$ cat src/rtl/bin_to_bcd_seq_pkg.sv
// Shared definitions for the sequential binary-to-BCD converter.
//   state_e        : FSM encoding (IDLE waits for start, SHIFT runs iterations)
//   ADD3_THRESHOLD : digit value at or above which the add-3 correction applies
//   cnt_width()    : width of the bit counter, able to hold IN_WIDTH itself
//   pow10()        : used to check at elaboration that DIGITS is large enough
package bin_to_bcd_seq_pkg;

  typedef enum logic {
    IDLE  = 1'b0,
    SHIFT = 1'b1
  } state_e;

  localparam logic [3:0] ADD3_THRESHOLD = 4'd5;

  function automatic int cnt_width(input int in_width);
    return $clog2(in_width + 1);
  endfunction

  function automatic longint unsigned pow10(input int n);
    longint unsigned p;
    p = 64'd1;
    for (int i = 0; i < n; i++) p = p * 64'd10;
    return p;
  endfunction

endpackage

$ cat src/rtl/bin_to_bcd_seq_digit_adj.sv
// Combinational add-3 correction for one BCD digit of the double-dabble
// scratch register.
//   digit_in  : current 4-bit scratch digit (0..9)
//   digit_out : digit_in + 3 when digit_in >= 5, else digit_in
// The corrected value is at most 12, so it never carries out of the digit.
module bcd_digit_adj
  import bin_to_bcd_seq_pkg::*;
(
  input  logic [3:0] digit_in,
  output logic [3:0] digit_out
);

  always_comb begin
    digit_out = (digit_in >= ADD3_THRESHOLD) ? digit_in + 4'd3 : digit_in;
  end

endmodule

$ cat src/rtl/bin_to_bcd_seq.sv
// Sequential binary-to-BCD converter (shift-add-3), one input bit per clock.
//   clk     : system clock, rising edge
//   rst_n   : asynchronous active-low reset
//   start   : conversion request, sampled only in IDLE
//   bin_in  : unsigned binary value, captured on the accepting edge
//   busy    : high while a conversion is running
//   done    : one-cycle pulse, bcd_out updated on the same edge
//   bcd_out : packed BCD result, digit k in bits [4k+3:4k] (k=0 is units)
// bcd_out is a separate holding register so downstream seven-segment
// decoders only ever see finished results.
module bin_to_bcd_seq
  import bin_to_bcd_seq_pkg::*;
#(
  parameter int IN_WIDTH = 8,
  parameter int DIGITS   = 3
) (
  input  logic                  clk,
  input  logic                  rst_n,
  input  logic                  start,
  input  logic [IN_WIDTH-1:0]   bin_in,
  output logic                  busy,
  output logic                  done,
  output logic [4*DIGITS-1:0]   bcd_out
);

  localparam int CNT_W = cnt_width(IN_WIDTH);
  localparam int BCD_W = 4 * DIGITS;
  localparam longint unsigned MAX_IN = (64'd1 << IN_WIDTH) - 64'd1;

  // Too few digits would silently truncate the largest inputs.
  if (pow10(DIGITS) <= MAX_IN) begin : g_digits_too_small
    $fatal(1, "bin_to_bcd_seq: DIGITS too small for IN_WIDTH");
  end

  state_e              state_q,   state_d;
  logic [IN_WIDTH-1:0] bin_q,     bin_d;
  logic [BCD_W-1:0]    scratch_q, scratch_d;
  logic [CNT_W-1:0]    cnt_q,     cnt_d;
  logic                busy_q,    busy_d;
  logic                done_q,    done_d;
  logic [BCD_W-1:0]    bcd_q,     bcd_d;

  // Add-3 corrected view of the scratch register, ahead of this edge's shift.
  logic [BCD_W-1:0]    adj;

  for (genvar k = 0; k < DIGITS; k++) begin : g_adj
    bcd_digit_adj u_adj (
      .digit_in  (scratch_q[4*k +: 4]),
      .digit_out (adj[4*k +: 4])
    );
  end

  always_comb begin
    // NOTE: every signal gets a default before any branch, so no path leaves
    // a value unassigned and no latch is inferred.
    state_d   = state_q;
    bin_d     = bin_q;
    scratch_d = scratch_q;
    cnt_d     = cnt_q;
    busy_d    = busy_q;
    done_d    = 1'b0;
    bcd_d     = bcd_q;

    unique case (state_q)
      IDLE: begin
        if (start) begin
          bin_d     = bin_in;
          scratch_d = '0;
          cnt_d     = CNT_W'(IN_WIDTH);
          busy_d    = 1'b1;
          state_d   = SHIFT;
        end
      end
      SHIFT: begin
        {scratch_d, bin_d} = {adj, bin_q} << 1;
        cnt_d              = cnt_q - 1'b1;
        // Last iteration: publish the result and hand back to IDLE.
        if (cnt_q == CNT_W'(1)) begin
          bcd_d   = scratch_d;
          done_d  = 1'b1;
          busy_d  = 1'b0;
          state_d = IDLE;
        end
      end
      default: state_d = IDLE;
    endcase
  end

  // NOTE: state registers use non-blocking assignments so every flop samples
  // the pre-edge value of the others, independent of statement order.
  always_ff @(posedge clk or negedge rst_n) begin
    if (!rst_n) begin
      state_q   <= IDLE;
      bin_q     <= '0;
      scratch_q <= '0;
      cnt_q     <= '0;
      busy_q    <= 1'b0;
      done_q    <= 1'b0;
      bcd_q     <= '0;
    end else begin
      state_q   <= state_d;
      bin_q     <= bin_d;
      scratch_q <= scratch_d;
      cnt_q     <= cnt_d;
      busy_q    <= busy_d;
      done_q    <= done_d;
      bcd_q     <= bcd_d;
    end
  end

  assign busy    = busy_q;
  assign done    = done_q;
  assign bcd_out = bcd_q;

endmodule

$ cat config.mk
export PLATFORM = asap7
export DESIGN_NAME = bin_to_bcd_seq
export DESIGN_NICKNAME = d
export VERILOG_FILES = /design/src/rtl/bin_to_bcd_seq_pkg.sv /design/src/rtl/bin_to_bcd_seq_digit_adj.sv /design/src/rtl/bin_to_bcd_seq.sv
export SDC_FILE = /design/constraint.sdc
export NUM_CORES = 1
export LEC_CHECK = 0
export BUFFER_PORTS_ARGS = -buffer_cell BUFx2_ASAP7_75t_R
export CAP_MARGIN = 20
export CORE_MARGIN = 1.5
export CORE_UTILIZATION = 45
export CORNER = TC
export CTS_CLUSTER_SIZE = 40
export DETAILED_ROUTE_END_ITERATION = 7
export HOLD_SLACK_MARGIN = 5.0
export PLACE_DENSITY = 0.66
export SYNTH_ARGS = -nofsm -noshare
export SYNTH_HDL_FRONTEND = slang
export SYNTH_SLANG_ARGS = --single-unit
$ cat constraint.sdc
# times in ps, capacitances in fF
create_clock -name clk -period 250 [get_ports clk]
set_clock_uncertainty 5 [all_clocks]
set_input_delay 37.5 -clock clk [delete_from_list [all_inputs] [get_ports clk]]
set_output_delay 37.5 -clock clk [all_outputs]
set_load 2 [all_outputs]
== Yosys cells after proc, flatten, opt, wreduce, memory -nomap -nowiden ==
Cells that the tools add are included.

* Equal/unequal tests: 3
* Muxes and demuxes: 17
* $add $sub $neg: 4
* Bitwise gates (word level): 1
* Reductions and logical operators: 2
* Order comparisons: 3

{| class="wikitable"
|+ Operator list
! kind !! count
|-
| 12-bit case mux with 2 select lines || 1
|-
| 8-bit case mux with 2 select lines || 1
|-
| 4-bit by 3-bit greater-or-equal comparator with 1-bit output, second input constant || 3
|-
| 12-bit two-way mux || 1
|-
| 4-bit two-way mux || 3
|-
| 4-bit by 2-bit adder with 4-bit output, second input constant || 2
|-
| 8-bit two-way mux || 1
|-
| 4-bit case mux with 2 select lines || 1
|-
| 1-bit two-way mux || 6
|-
| 4-bit by 1-bit equality test with 1-bit output, second input constant || 1
|-
| 1-bit case mux with 2 select lines || 2
|-
| 2-bit AND reduction || 2
|-
| 4-bit by 1-bit subtractor with 4-bit output, second input constant || 1
|-
| 3-bit by 2-bit adder with 3-bit output, second input constant || 1
|-
| 3-bit two-way mux || 1
|-
| 2-bit by 1-bit != test with 1-bit output, second input constant || 1
|-
| 2-bit != test, second input constant || 1
|-
| 1-bit NOT || 1
|}

* Flip-flop bits (word level): 39
* Output and inout bits: 14
* Input port bits: 11

== Logic depth before layout (Yosys ltp) ==
Gate-level depths: netlist of run 1.

* Depth after elaboration: 3
* Gate-level depth with buffers: 5

== Cells and area by module ==
From an unflattened synthesis of run 1, not the netlist that was laid out.

* Cell total of the unflattened synthesis: 213
* Area, all modules: 30.895 µm²

{| class="wikitable"
|+ Modules (own cells, without submodules)
! module !! sequential area each (µm²) !! area an instance (µm²) !! instances !! cells an instance
|-
| bin_to_bcd_seq || 14.784 || 27.046 || 1 || 174
|-
| bcd_digit_adj || 0.000 || 1.283 || 3 || 13
|}

== Least setup slack after synthesis of run 1 ==
OpenSTA, ideal clock, no wires.

* Path kind: register to register
* From: register cnt_q[1]
* To: register bcd_q[1] (netlist: bcd_out[1])
* Clock period less this slack: 221.9 ps
* Stages on the path, launching flop included: 6
* Arrival: 193.4 ps
* Path buffers: 2
* Slack: 28.1 ps
* Library setup time: 23.5 ps
* Path through: DFFASRHQNx1 > INVx1 > OR5x1 > BUFx6f > BUFx6f > AOI21x1

* Longest elaborated chain between the ends: 2

{| class="wikitable"
|+ Ends and longest elaborated chain
! what !! line !! text
|-
| start: declaration || bin_to_bcd_seq.sv:38 || <nowiki>logic [CNT_W-1:0] cnt_q, cnt_d;</nowiki>
|-
| start signal: assignment || bin_to_bcd_seq.sv:104 || <nowiki>cnt_q <= cnt_d;</nowiki>
|-
| 4-bit by 1-bit equality test with 1-bit output || bin_to_bcd_seq.sv:78 || <nowiki>if (cnt_q == CNT_W'(1)) begin</nowiki>
|-
| 2-bit AND reduction (no line) || -- ||
|-
| end signal: assignment || bin_to_bcd_seq.sv:99 || <nowiki>bcd_q <= '0;</nowiki>
|-
| end signal: assignment || bin_to_bcd_seq.sv:107 || <nowiki>bcd_q <= bcd_d;</nowiki>
|-
| end: declaration || bin_to_bcd_seq.sv:41 || <nowiki>logic [BCD_W-1:0] bcd_q, bcd_d;</nowiki>
|}

No other way between the ends.
A chain may end at the register's enable or synchronous reset.

== Worst setup path in the final report of run 1 ==
* From: register cnt_q[2]
* To: register bcd_q[2] (netlist: bcd_out[2])

The elaborated chain is that of the path after synthesis.

==> impl_results.md, run 1 <==
* Outcome: completed
* Top cells by area, synth: DFFASRHQNx1, NAND2x1, AO21x1
* Leakage power at 21.62 nW
* Finished Cell Area at roughly 35 sq um
* GRT Total Usage at 4.970%
* Worst Setup End Kind: flip-flop
* Drt first pass iters at 2
* 1st-iter DRT viols at 44
* Slowest Stage Delay on Critical Path at 68 ps
* Pre-CTS WS at roughly 15 ps
* RSZ-0062 raised after global routing: false
* Worst reg2reg startpoint: cnt_q[2]
* Worst Setup EP: bcd_out[2]
* Residual DRC count at 0
* First-pass GRT wire length at 799 microns
* Reg-to-Reg End: bcd_out[2]
* Row cnt at 29
* Simple-gate share of the synthesized area at approximately 15%
* Final worst slack at 13.57 ps
* Cell family with most CP delay: simple AND/OR/NAND/NOR gates
* CTS tree: built
* Stages on the worst setup path at 5
* Fin crit share at 94.57%
* Worst reg-to-reg setup slack at ~14 ps
* VDD IR-drop max at 0.004817 V
* Post-CTS Setup Inserts at 0
* Worst path bufs/invs at 2
* FF-to-FF path depth at 5
* Crit-path cells: INVx1, OR5x1, BUFx6f, AND2x2, AOI21x1
* Post-CTS sizing at 0
* CTS Buf Count at 5
* Nets@finish at approximately 270
* Initial core utilization at 46.21%
* Netlist Area Pre-Place at 28.72 sq um
* Most instantiated cells after synthesis: DFFASRHQNx1, INVx1, NAND2x1
* FF+latch count, synth at 39
* Total congestion overflow at 0
* Final Hold Fails at 0
* Routed WL at about 470 microns
* Final core occ at 55.76%
* # setup viols final at 0
* Worst hold slack at ~4 ps
* Vias per inst at 5.984
* Min-Delay Path Class: primary input to asynchronous set/reset pin
* Seq/Total Area, Yosys at between 50% and 60%
* DIE AREA at 120.8 sq um
* Crit path required time at 281 ps
* WL per Instance at 1.466 microns
* Complex-gate fraction of the synthesized area at 25.33%
* Post-synthesis adder-cell area fraction at 0%
* Setup TNS at 0 ps
* Synth Instances at 193
* Max Transition Viols Final at 0
* Max Clk Rate at approximately 4200 MHz
* Worst-Skew Late Latency at 53 ps
* Synth Area per Inst at 0.1488 sq um
* Detail Route Antenna Nets at 0
* Power per cell area at 27,270 nW/um^2
* Dpl cell area at 33.77 sq um
* Worst slew pin tran at ~170 ps
* # port buffers at 24
* # Max-Cap Violations at 0
* CP max stage cell: DFFASRHQNx1
* CP arrival at about 270 ps
* Count leader, synth: DFFASRHQNx1
* Normalized max-slew margin at 48.12%
* Async set-or-reset flop fraction in the synthesized netlist at 100.0%
* Post-synth top area cell: DFFASRHQNx1
* Number of I/O pins at 25
* Clk sinks at 39
* DP HPWL at about 340 microns
* Die width at 10.99 microns
* Synth Warn # at 1
* Largest net degree at the start of global routing at 40
* RD Place Congestion at 0.5269
* Root Buffer: BUFx2
* Max Fanout on Critical Path at 17
* Post-synthesis xor/xnor area fraction at 1.117%
* Crit start category: flip-flop
* Synth top area share at around 51%
* H-Tree Depth at 2
* Antenna diodes at 0
* Vias in the first global route at 1,755
* Top_reg_cell synth: DFFASRHQNx1
* Share of cells above drive strength 1 at 29.39%
* Largest family of logic cells by synthesized area: compound AO/OA/AOI/OAI gates
* WS Path Type: flip-flop to flip-flop
* Area Overhead vs Synth at 20.66%
* Post-route minimum period at around 240 ps
* Clock slew at reported path FFs at 37 ps
* Clock Tree Buf Depth at 2
* Core area at between 60 and 70 sq um
* Setup crit start: cnt_q[2]
* Die height at 10.99 microns
* Cell variety after synth at 22
* Via count at between 1,500 and 2,000
-- logic make-up after synthesis --
family          after synthesis
flops                        39
simple gates                 47
buf+inv                      37
compound gates               67
xor+xnor                      2
other cells                   1
-- sequential cells by signal, summed over array words and instances (netlist names) --
register and cells:
cnt_q 4, busy 1, state_q 1, scratch_q 12, done 1, bin_q 8, bcd_out 12
-- placed cells by master (no fill, tap or decap) --
cell type and n:
AND2x2 8, AND3x1 5, AO21x1 16, AO21x2 1, AO32x1 1, AOI21x1 11
BUFx10 1, BUFx2 30, BUFx3 6, BUFx6f 2, BUFx8 1, DFFASRHQNx1 39
INVx1 25, INVx2 2, INVx3 1, NAND2x1 25, NAND3x1 1, NOR2x1 1
OA211x2 11, OA21x2 12, OAI21x1 11, OAI22x1 4, OR3x1 6, OR5x1 1
TIEHIx1 39, XNOR2x2 2
-- power by group --
group | internal [mW] | leakage (nW) | total [mW] | switching, mW
clock | 0.0521 | 0.964 | 0.113 | 0.0611
sequential | 0.305 | 6.74 | 0.388 | 0.0826
combinational | 0.226 | 13.9 | 0.444 | 0.218
total | 0.584 | 21.6 | 0.945 | 0.362
-- layer usage --
metal | global-route usage (%) | wire, microns
M3 | 9.542 | 219
M7 | 0 | 0
M4 | 1.938 | 40
M6 | 0 | 0
M5 | 1.595 | 14
M2 | 11.25 | 194
-- worst min-delay path by stage --
stage	slack [ps]	end	cells after the start
global placement	51	bin_q[3]	1
finish	4	done	1
global route	7	done	1
CTS	5	done	1
detailed placement	51	bin_q[4]	1
floorplan	11	bcd_out[0]	0
-- timing repair --
action                                  4_1_cts  5_1_grt
endpoints found under the setup margin        0        0
hold buffers                                  1        0
hold endpoints to repair                      1        0
-- layout make-up --
type                    count  area, sq um
fillers                   356        27.50
clock inverters             1      0.07290
well taps                  58        1.691
clock buffers               7       0.7436
inverters                  27        1.210
repair buffers             33        2.639
multi-input cells         116        11.81
tie cells                  39        1.706
flip-flops and latches     39        14.78
-- through the flow --
stage | power (mW) | cells
finish | 0.9451 | 320
global route | 0.9846 | 320
CTS | 0.9504 | 320
detailed placement | 0.8406 | 311
global placement | 0.8376 | 311
floorplan | 0.7555 | 231
Note: power is estimated with default switching activity, not from simulation.
==> inputs of run 2 (changes only) <==
--- a/config.mk
+++ b/config.mk
@@ -7,6 +7,7 @@
 export LEC_CHECK = 0
 export BUFFER_PORTS_ARGS = -buffer_cell BUFx2_ASAP7_75t_R
 export CAP_MARGIN = 20
+export CORE_ASPECT_RATIO = 1.2
 export CORE_MARGIN = 1.5
 export CORE_UTILIZATION = 45
 export CORNER = TC
@@ -14,6 +15,7 @@
 export DETAILED_ROUTE_END_ITERATION = 7
 export HOLD_SLACK_MARGIN = 5.0
 export PLACE_DENSITY = 0.66
+export RECOVER_POWER = 50
 export SYNTH_ARGS = -nofsm -noshare
 export SYNTH_HDL_FRONTEND = slang
 export SYNTH_SLANG_ARGS = --single-unit
==> impl_results.md, run 2 (synthesis gave the netlist of run 1 again) <==
* WS Path Type: flip-flop to flip-flop
* Normalized max-slew margin at 44.21% (-3.9 points)
* Setup TNS at 0 ps (unchanged)
* Routed wl M4 at 41 microns (+2.5%)
* Fin crit share at 96.30% (+1.7 points)
* Vias in the first global route at 1,647 (-6.2%)
* # setup viols final at 0 (unchanged)
* Crit path required time at 281 ps (about the same)
* Max Clk Rate at 4154 MHz (-1.8%)
* Drt first pass iters at 2 (unchanged)
* Power per cell area at 26,310 nW/um^2 (-3.5%)
* GRT Total Usage at 4.859% (-0.11 points)
* H-Tree Depth at 2 (unchanged)
* # Max-Cap Violations at 0 (unchanged)
* Comb power frac at 47.8% (+0.8 points)
* Die width at 10.29 microns (-6.3%)
* Wl on M2 at 182 microns (-6.2%)
* Root Buffer: BUFx2
* Routed WL at 459 microns (-2.1%)
* VDD IR-drop max at 0.004331 V (-10%)
* DIE AREA at 121.0 sq um (+0.17%)
* NetSw at 351.8 uW (-2.7%)
* Antenna diodes at 0 (unchanged)
* Residual DRC count at 0 (unchanged)
* Via count at 1,868 (-2.5%)
* Fill cells at 357 (+0.28%)
* Worst Setup End Kind: flip-flop
* Share of cells above drive strength 1 at 28.57% (-0.82 points)
* Clock Tree Buf Depth at 2 (unchanged)
* # port buffers at 24 (unchanged)
* Largest net degree at the start of global routing at 40 (unchanged)
* Area Overhead vs Synth at 19.64%
* M3 wire length at 219 microns (unchanged)
* RD Place Congestion at 0.5202 (-1.3%)
* Most frequent cells in the layout: DFFASRHQNx1, TIEHIx1, BUFx2, INVx1, NAND2x1
* Min-Delay Path Class: primary input to asynchronous set/reset pin
* Total power at 904.1 uW (-4.3%)
* CP arrival at 272 ps (+4 ps)
* Sequential power share at 43.6% (+2.6 points)
* Sw frac at 38.91% (+0.65 points)
* RSZ-0062 raised after global routing: false
* First-pass GRT wire length at 776 microns (-2.9%)
* Worst slew pin tran at 178.5 ps (+12.53 ps)
* Post-route minimum period at 240.8 ps (+4.326 ps)
* DP HPWL at 336.7 microns (-0.50%)
* Clock power frac at 8.6% (-3.4 points)
* Final Hold Fails at 0 (unchanged)
* Initial core utilization at 47.43% (+1.2 points)
* Die height at 11.75 microns (+6.9%)
* Vias per inst at 5.819 (-2.8%)
* Total congestion overflow at 0 (unchanged)
* 1st-iter DRT viols at 73 (+66%)
* Row cnt at 31 (+6.9%)
* CTS Buf Count at 5 (unchanged)
* Internal power at 552.3 uW (-5.4%)
* Number of I/O pins at 25 (unchanged)
* Worst-Skew Late Latency at 52 ps (-2 ps)
* Outcome: completed
* Detail Route Antenna Nets at 0 (unchanged)
* CTS tree: built
* Nets@finish at 271 (-0.37%)
* Clk sinks at 39 (unchanged)
* Core area at 60.57 sq um (-2.6%)
* Crit start category: flip-flop
* Leakage power at 21.12 nW (-2.3%)
* WL per Instance at 1.430 microns (-2.4%)
* Clock slew at reported path FFs at 33 ps (-4 ps)
* Max Transition Viols Final at 0 (unchanged)
* Max Fanout on Critical Path at 12 (-5)
-- run 2: layout make-up --
type	count	area, sq um	area share (%)
Sequential cell	39	14.78	43.02
Tie cell	39	1.706	4.964
Inverter	27	1.210	3.521
Clock buffer	6	0.4374	1.273
Timing Repair Buffer	32	2.610	7.594
Multi-Input combinational cell	116	11.81	34.37
Tap cell	62	1.808	5.261
-- run 2: worst paths after layout --
path	start	to	slack, ps	cells past startpoint
worst max-delay path	cnt_q[0]	bcd_out[11]	9	4
worst min-delay path	rst_n	bin_q[0]	2	1
worst max register to register	cnt_q[0]	bcd_out[11]	9	4
worst min register to register	bin_q[5]	bin_q[6]	49	1
max in group asynchronous	rst_n	scratch_q[8]	193	1
min in group clk	bin_in[3]	bin_q[3]	13	4
-- run 2: per-stage QoR --
step / area [sq um] / instances / hold WS [ps] / utilization, % / worst slack [ps]
6_report: 34.37 / 321 / 1.512 / 56.74 / 9.242
5_1_grt: 34.37 / 321 / 10.74 / 56.74 / 3.422
4_1_cts: 34.29 / 320 / 6.574 / 56.62 / 10.89
3_5_place_dp: 33.85 / 314 / 51.46 / 55.90 / 17.16
3_3_place_gp: 33.85 / 314 / 50.97 / 55.90 / 19.62
2_1_floorplan: 30.38 / 231 / 11.34 / - / 28.07
-- run 2: what timing repair did --
item	in CTS	in global routing
resized for setup	0	0
hold buffers	0	1
setup buffers	0	0
hold endpoints to repair	0	1
-- run 2: critical path: stages, from the launching register on --
cell	delay (ps)
DFFASRHQNx1	85
OR5x1	59
BUFx3	36
NAND2x1	15
OA21x2	23
-- run 2: per-layer routing --
metal  vias to the layer above  GRT usage (%)  part of all wire [%]
M1                         732              -                     -
M2                        1043          10.60                    40
M3                          78          9.345                    48
M4                          15          2.211                   8.9
M5                           0          1.656                   3.3
M6                           0              0                     0
M7                           -              0                     0
-- run 2: power groups by stage --
stage	Combinational (mW)	Sequential (mW)	Clock, mW
4_1_cts	0.436	0.395	0.0792
3_5_place_dp	0.435	0.400	0
3_3_place_gp	0.432	0.400	0
5_1_grt	0.457	0.402	0.0849
2_1_floorplan	0.371	0.384	0
6_report	0.432	0.394	0.0781
==> inputs of run 3 (changes only) <==
--- a/config.mk
+++ b/config.mk
@@ -16,6 +16,7 @@
 export HOLD_SLACK_MARGIN = 5.0
 export PLACE_DENSITY = 0.66
 export RECOVER_POWER = 50
+export SETUP_SLACK_MARGIN = 20.0
 export SYNTH_ARGS = -nofsm -noshare
 export SYNTH_HDL_FRONTEND = slang
 export SYNTH_SLANG_ARGS = --single-unit
==> impl_results.md, run 3 (synthesis gave the netlist of run 1 again) <==
* Worst hold slack at 1.125 ps (-0.3867 ps)
* Reg-to-Reg End: bcd_out[10]
* # port buffers at 24 (unchanged)
* Crit path required time at 281 ps (about the same)
* CTS Buf Count at 5 (unchanged)
* Worst Setup End Kind: flip-flop
* Vias in the first global route at 1,669 (+1.3%)
* Setup TNS at 0 ps (unchanged)
* Max Fanout on Critical Path at 11 (-1)
* CP max stage cell: DFFASRHQNx1
* Worst path bufs/invs at 2 (+1)
* Max Transition Viols Final at 0 (unchanged)
* Fin crit share at 90.31% (-6.0 points)
* Cell family with most CP delay: simple AND/OR/NAND/NOR gates
* Largest net degree at the start of global routing at 40 (unchanged)
* Normalized max-slew margin at 43.47% (-0.73 points)
* # setup viols final at 0 (unchanged)
* Worst reg-to-reg setup slack at 24 ps (+15 ps)
* Drt first pass iters at 2 (unchanged)
* CTS tree: built
* WS Path Type: flip-flop to flip-flop
* Clk sinks at 39 (unchanged)
* Antenna diodes at 0 (unchanged)
* RSZ-0062 raised after global routing: true
* Initial core utilization at 47.43% (unchanged)
* Min-Delay Path Class: primary input to asynchronous set/reset pin
* Via count at 1,904 (+1.9%)
* 1st-iter DRT viols at 94 (+29%)
* Root Buffer: BUFx2
* WL per Instance at 1.415 microns (-1.1%)
* RD Place Congestion at 0.5202 (unchanged)
* Outcome: completed
* Row cnt at 31 (unchanged)
* DP HPWL at 336.7 microns (unchanged)
* Crit-path cells: INVx1, OR5x1, BUFx6f, NAND2x1, OA21x2
* Detail Route Antenna Nets at 0 (unchanged)
* Vias per inst at 5.805 (-0.25%)
* Die width at 10.29 microns (unchanged)
* Finished Cell Area at 35.11 sq um (+2.2%)
* Total congestion overflow at 0 (unchanged)
* GRT Total Usage at 4.876% (+0.017 points)
* Nets@finish at 278 (+2.6%)
* Worst-Skew Late Latency at 51 ps (about the same)
* Clock Tree Buf Depth at 2 (unchanged)
* Worst Setup EP: bcd_out[10]
* Leakage power at 22.54 nW (+6.7%)
* Routed WL at 464 microns (+1.1%)
* Max Clk Rate at 4429 MHz (+6.6%)
* Die height at 11.75 microns (unchanged)
* FF-to-FF path depth at 5 (+1)
* Clock slew at reported path FFs at 32 ps (about the same)
* Number of I/O pins at 25 (unchanged)
* Worst slew pin tran at 180.9 ps (+2.343 ps)
* # Max-Cap Violations at 0 (unchanged)
* VDD IR-drop max at 0.004349 V (+0.42%)
* Most frequent cells in the layout: DFFASRHQNx1, TIEHIx1, BUFx2, NAND2x1, INVx1
* CP arrival at 256 ps (-15 ps)
* Final Hold Fails at 0 (unchanged)
* Stages on the worst setup path at 5 (+1)
* Power per cell area at 26,420 nW/um^2 (+0.41%)
* Post-route minimum period at 225.8 ps (-14.99 ps)
* Residual DRC count at 0 (unchanged)
* Area Overhead vs Synth at 22.23%
* Worst reg2reg startpoint: cnt_q[2]
* First-pass GRT wire length at 778 microns (+0.26%)
* Setup crit start: cnt_q[2]
* DIE AREA at 121.0 sq um (unchanged)
* Crit start category: flip-flop
* Dpl cell area at 33.85 sq um (unchanged)
* Slowest Stage Delay on Critical Path at 68 ps (-17 ps)
* Share of cells above drive strength 1 at 30.83% (+2.3 points)
* Core area at 60.57 sq um (unchanged)
* H-Tree Depth at 2 (unchanged)
[run 3: cell types whose count changed in the layout (fill, tap and decap cells not counted), sizes merged]
cell | before | now
BUF | 38 | 45
[run 3: final cells by class]
| class | instances | area [sq um] |
|---|---|---|
| Multi-Input combinational cell | 116 | 11.81 |
| Sequential cell | 39 | 14.78 |
| Timing Repair Buffer | 39 | 3.339 |
| Tie cell | 39 | 1.706 |
| Clock buffer | 6 | 0.4374 |
| Tap cell | 62 | 1.808 |
| Inverter | 27 | 1.225 |
| Fill cell | 354 | 25.46 |
[run 3: power breakdown]
| part | leakage, nW | total [mW] | internal [mW] | switching (mW) |
|---|---|---|---|---|
| sequential | 6.74 | 0.390 | 0.306 | 0.0840 |
| clock | 0.409 | 0.0779 | 0.0245 | 0.0534 |
| combinational | 15.4 | 0.460 | 0.240 | 0.220 |
| total | 22.5 | 0.927 | 0.571 | 0.357 |
[run 3: metrics by stage]
stage / instances / setup WS [ps] / util [%] / total power, mW
2_1_floorplan: 231 / 28.07 / - / 0.7555
3_3_place_gp: 314 / 19.62 / 55.90 / 0.8323
3_5_place_dp: 314 / 17.16 / 55.90 / 0.8355
4_1_cts: 323 / 18.43 / 57.13 / 0.9186
5_1_grt: 328 / 19.31 / 57.97 / 0.9676
6_report: 328 / 24.23 / 57.97 / 0.9274
[run 3: worst min path at each step]
stage | from | endpoint | slack (ps) | depth (start not counted)
floorplan | rst_n | bcd_out[0] | 11 | 0
detailed placement | bin_q[4] | bin_q[5] | 51 | 1
finish | rst_n | bin_q[0] | 1 | 1
CTS | bin_in[0] | bin_q[0] | 7 | 2
global placement | bin_q[2] | bin_q[3] | 51 | 1
global route | rst_n | bin_q[0] | 11 | 1
[run 3: repair_timing]
| item | in CTS | in global routing |
|---|---|---|
| endpoints found under the hold margin | 0 | 1 |
| setup endpoints to repair | 10 | 10 |
| setup buffers | 3 | 4 |
| cloned | 0 | 0 |
| hold buffers | 0 | 1 |
| gates resized for setup | 2 | 1 |
| pin swaps | 0 | 2 |
[run 3: per-layer routing]
| layer | wire length [microns] | vias to the layer above | share of wire (%) | global-route usage, % |
|---|---|---|---|---|
| M1 | - | 746 | - | - |
| M2 | 185 | 1063 | 40 | 10.54 |
| M3 | 221 | 80 | 48 | 9.473 |
| M4 | 43 | 15 | 9.3 | 2.211 |
| M5 | 14 | 0 | 3.0 | 1.656 |
| M6 | 0 | 0 | 0 | 0 |
| M7 | 0 | - | 0 | 0 |
[run 3: worst reg2reg max path, stage by stage (launching register included)]
cell and delay (ps):
DFFASRHQNx1 68, INVx1 15, OR5x1 56, BUFx6f 31, NAND2x1 13, OA21x2 23
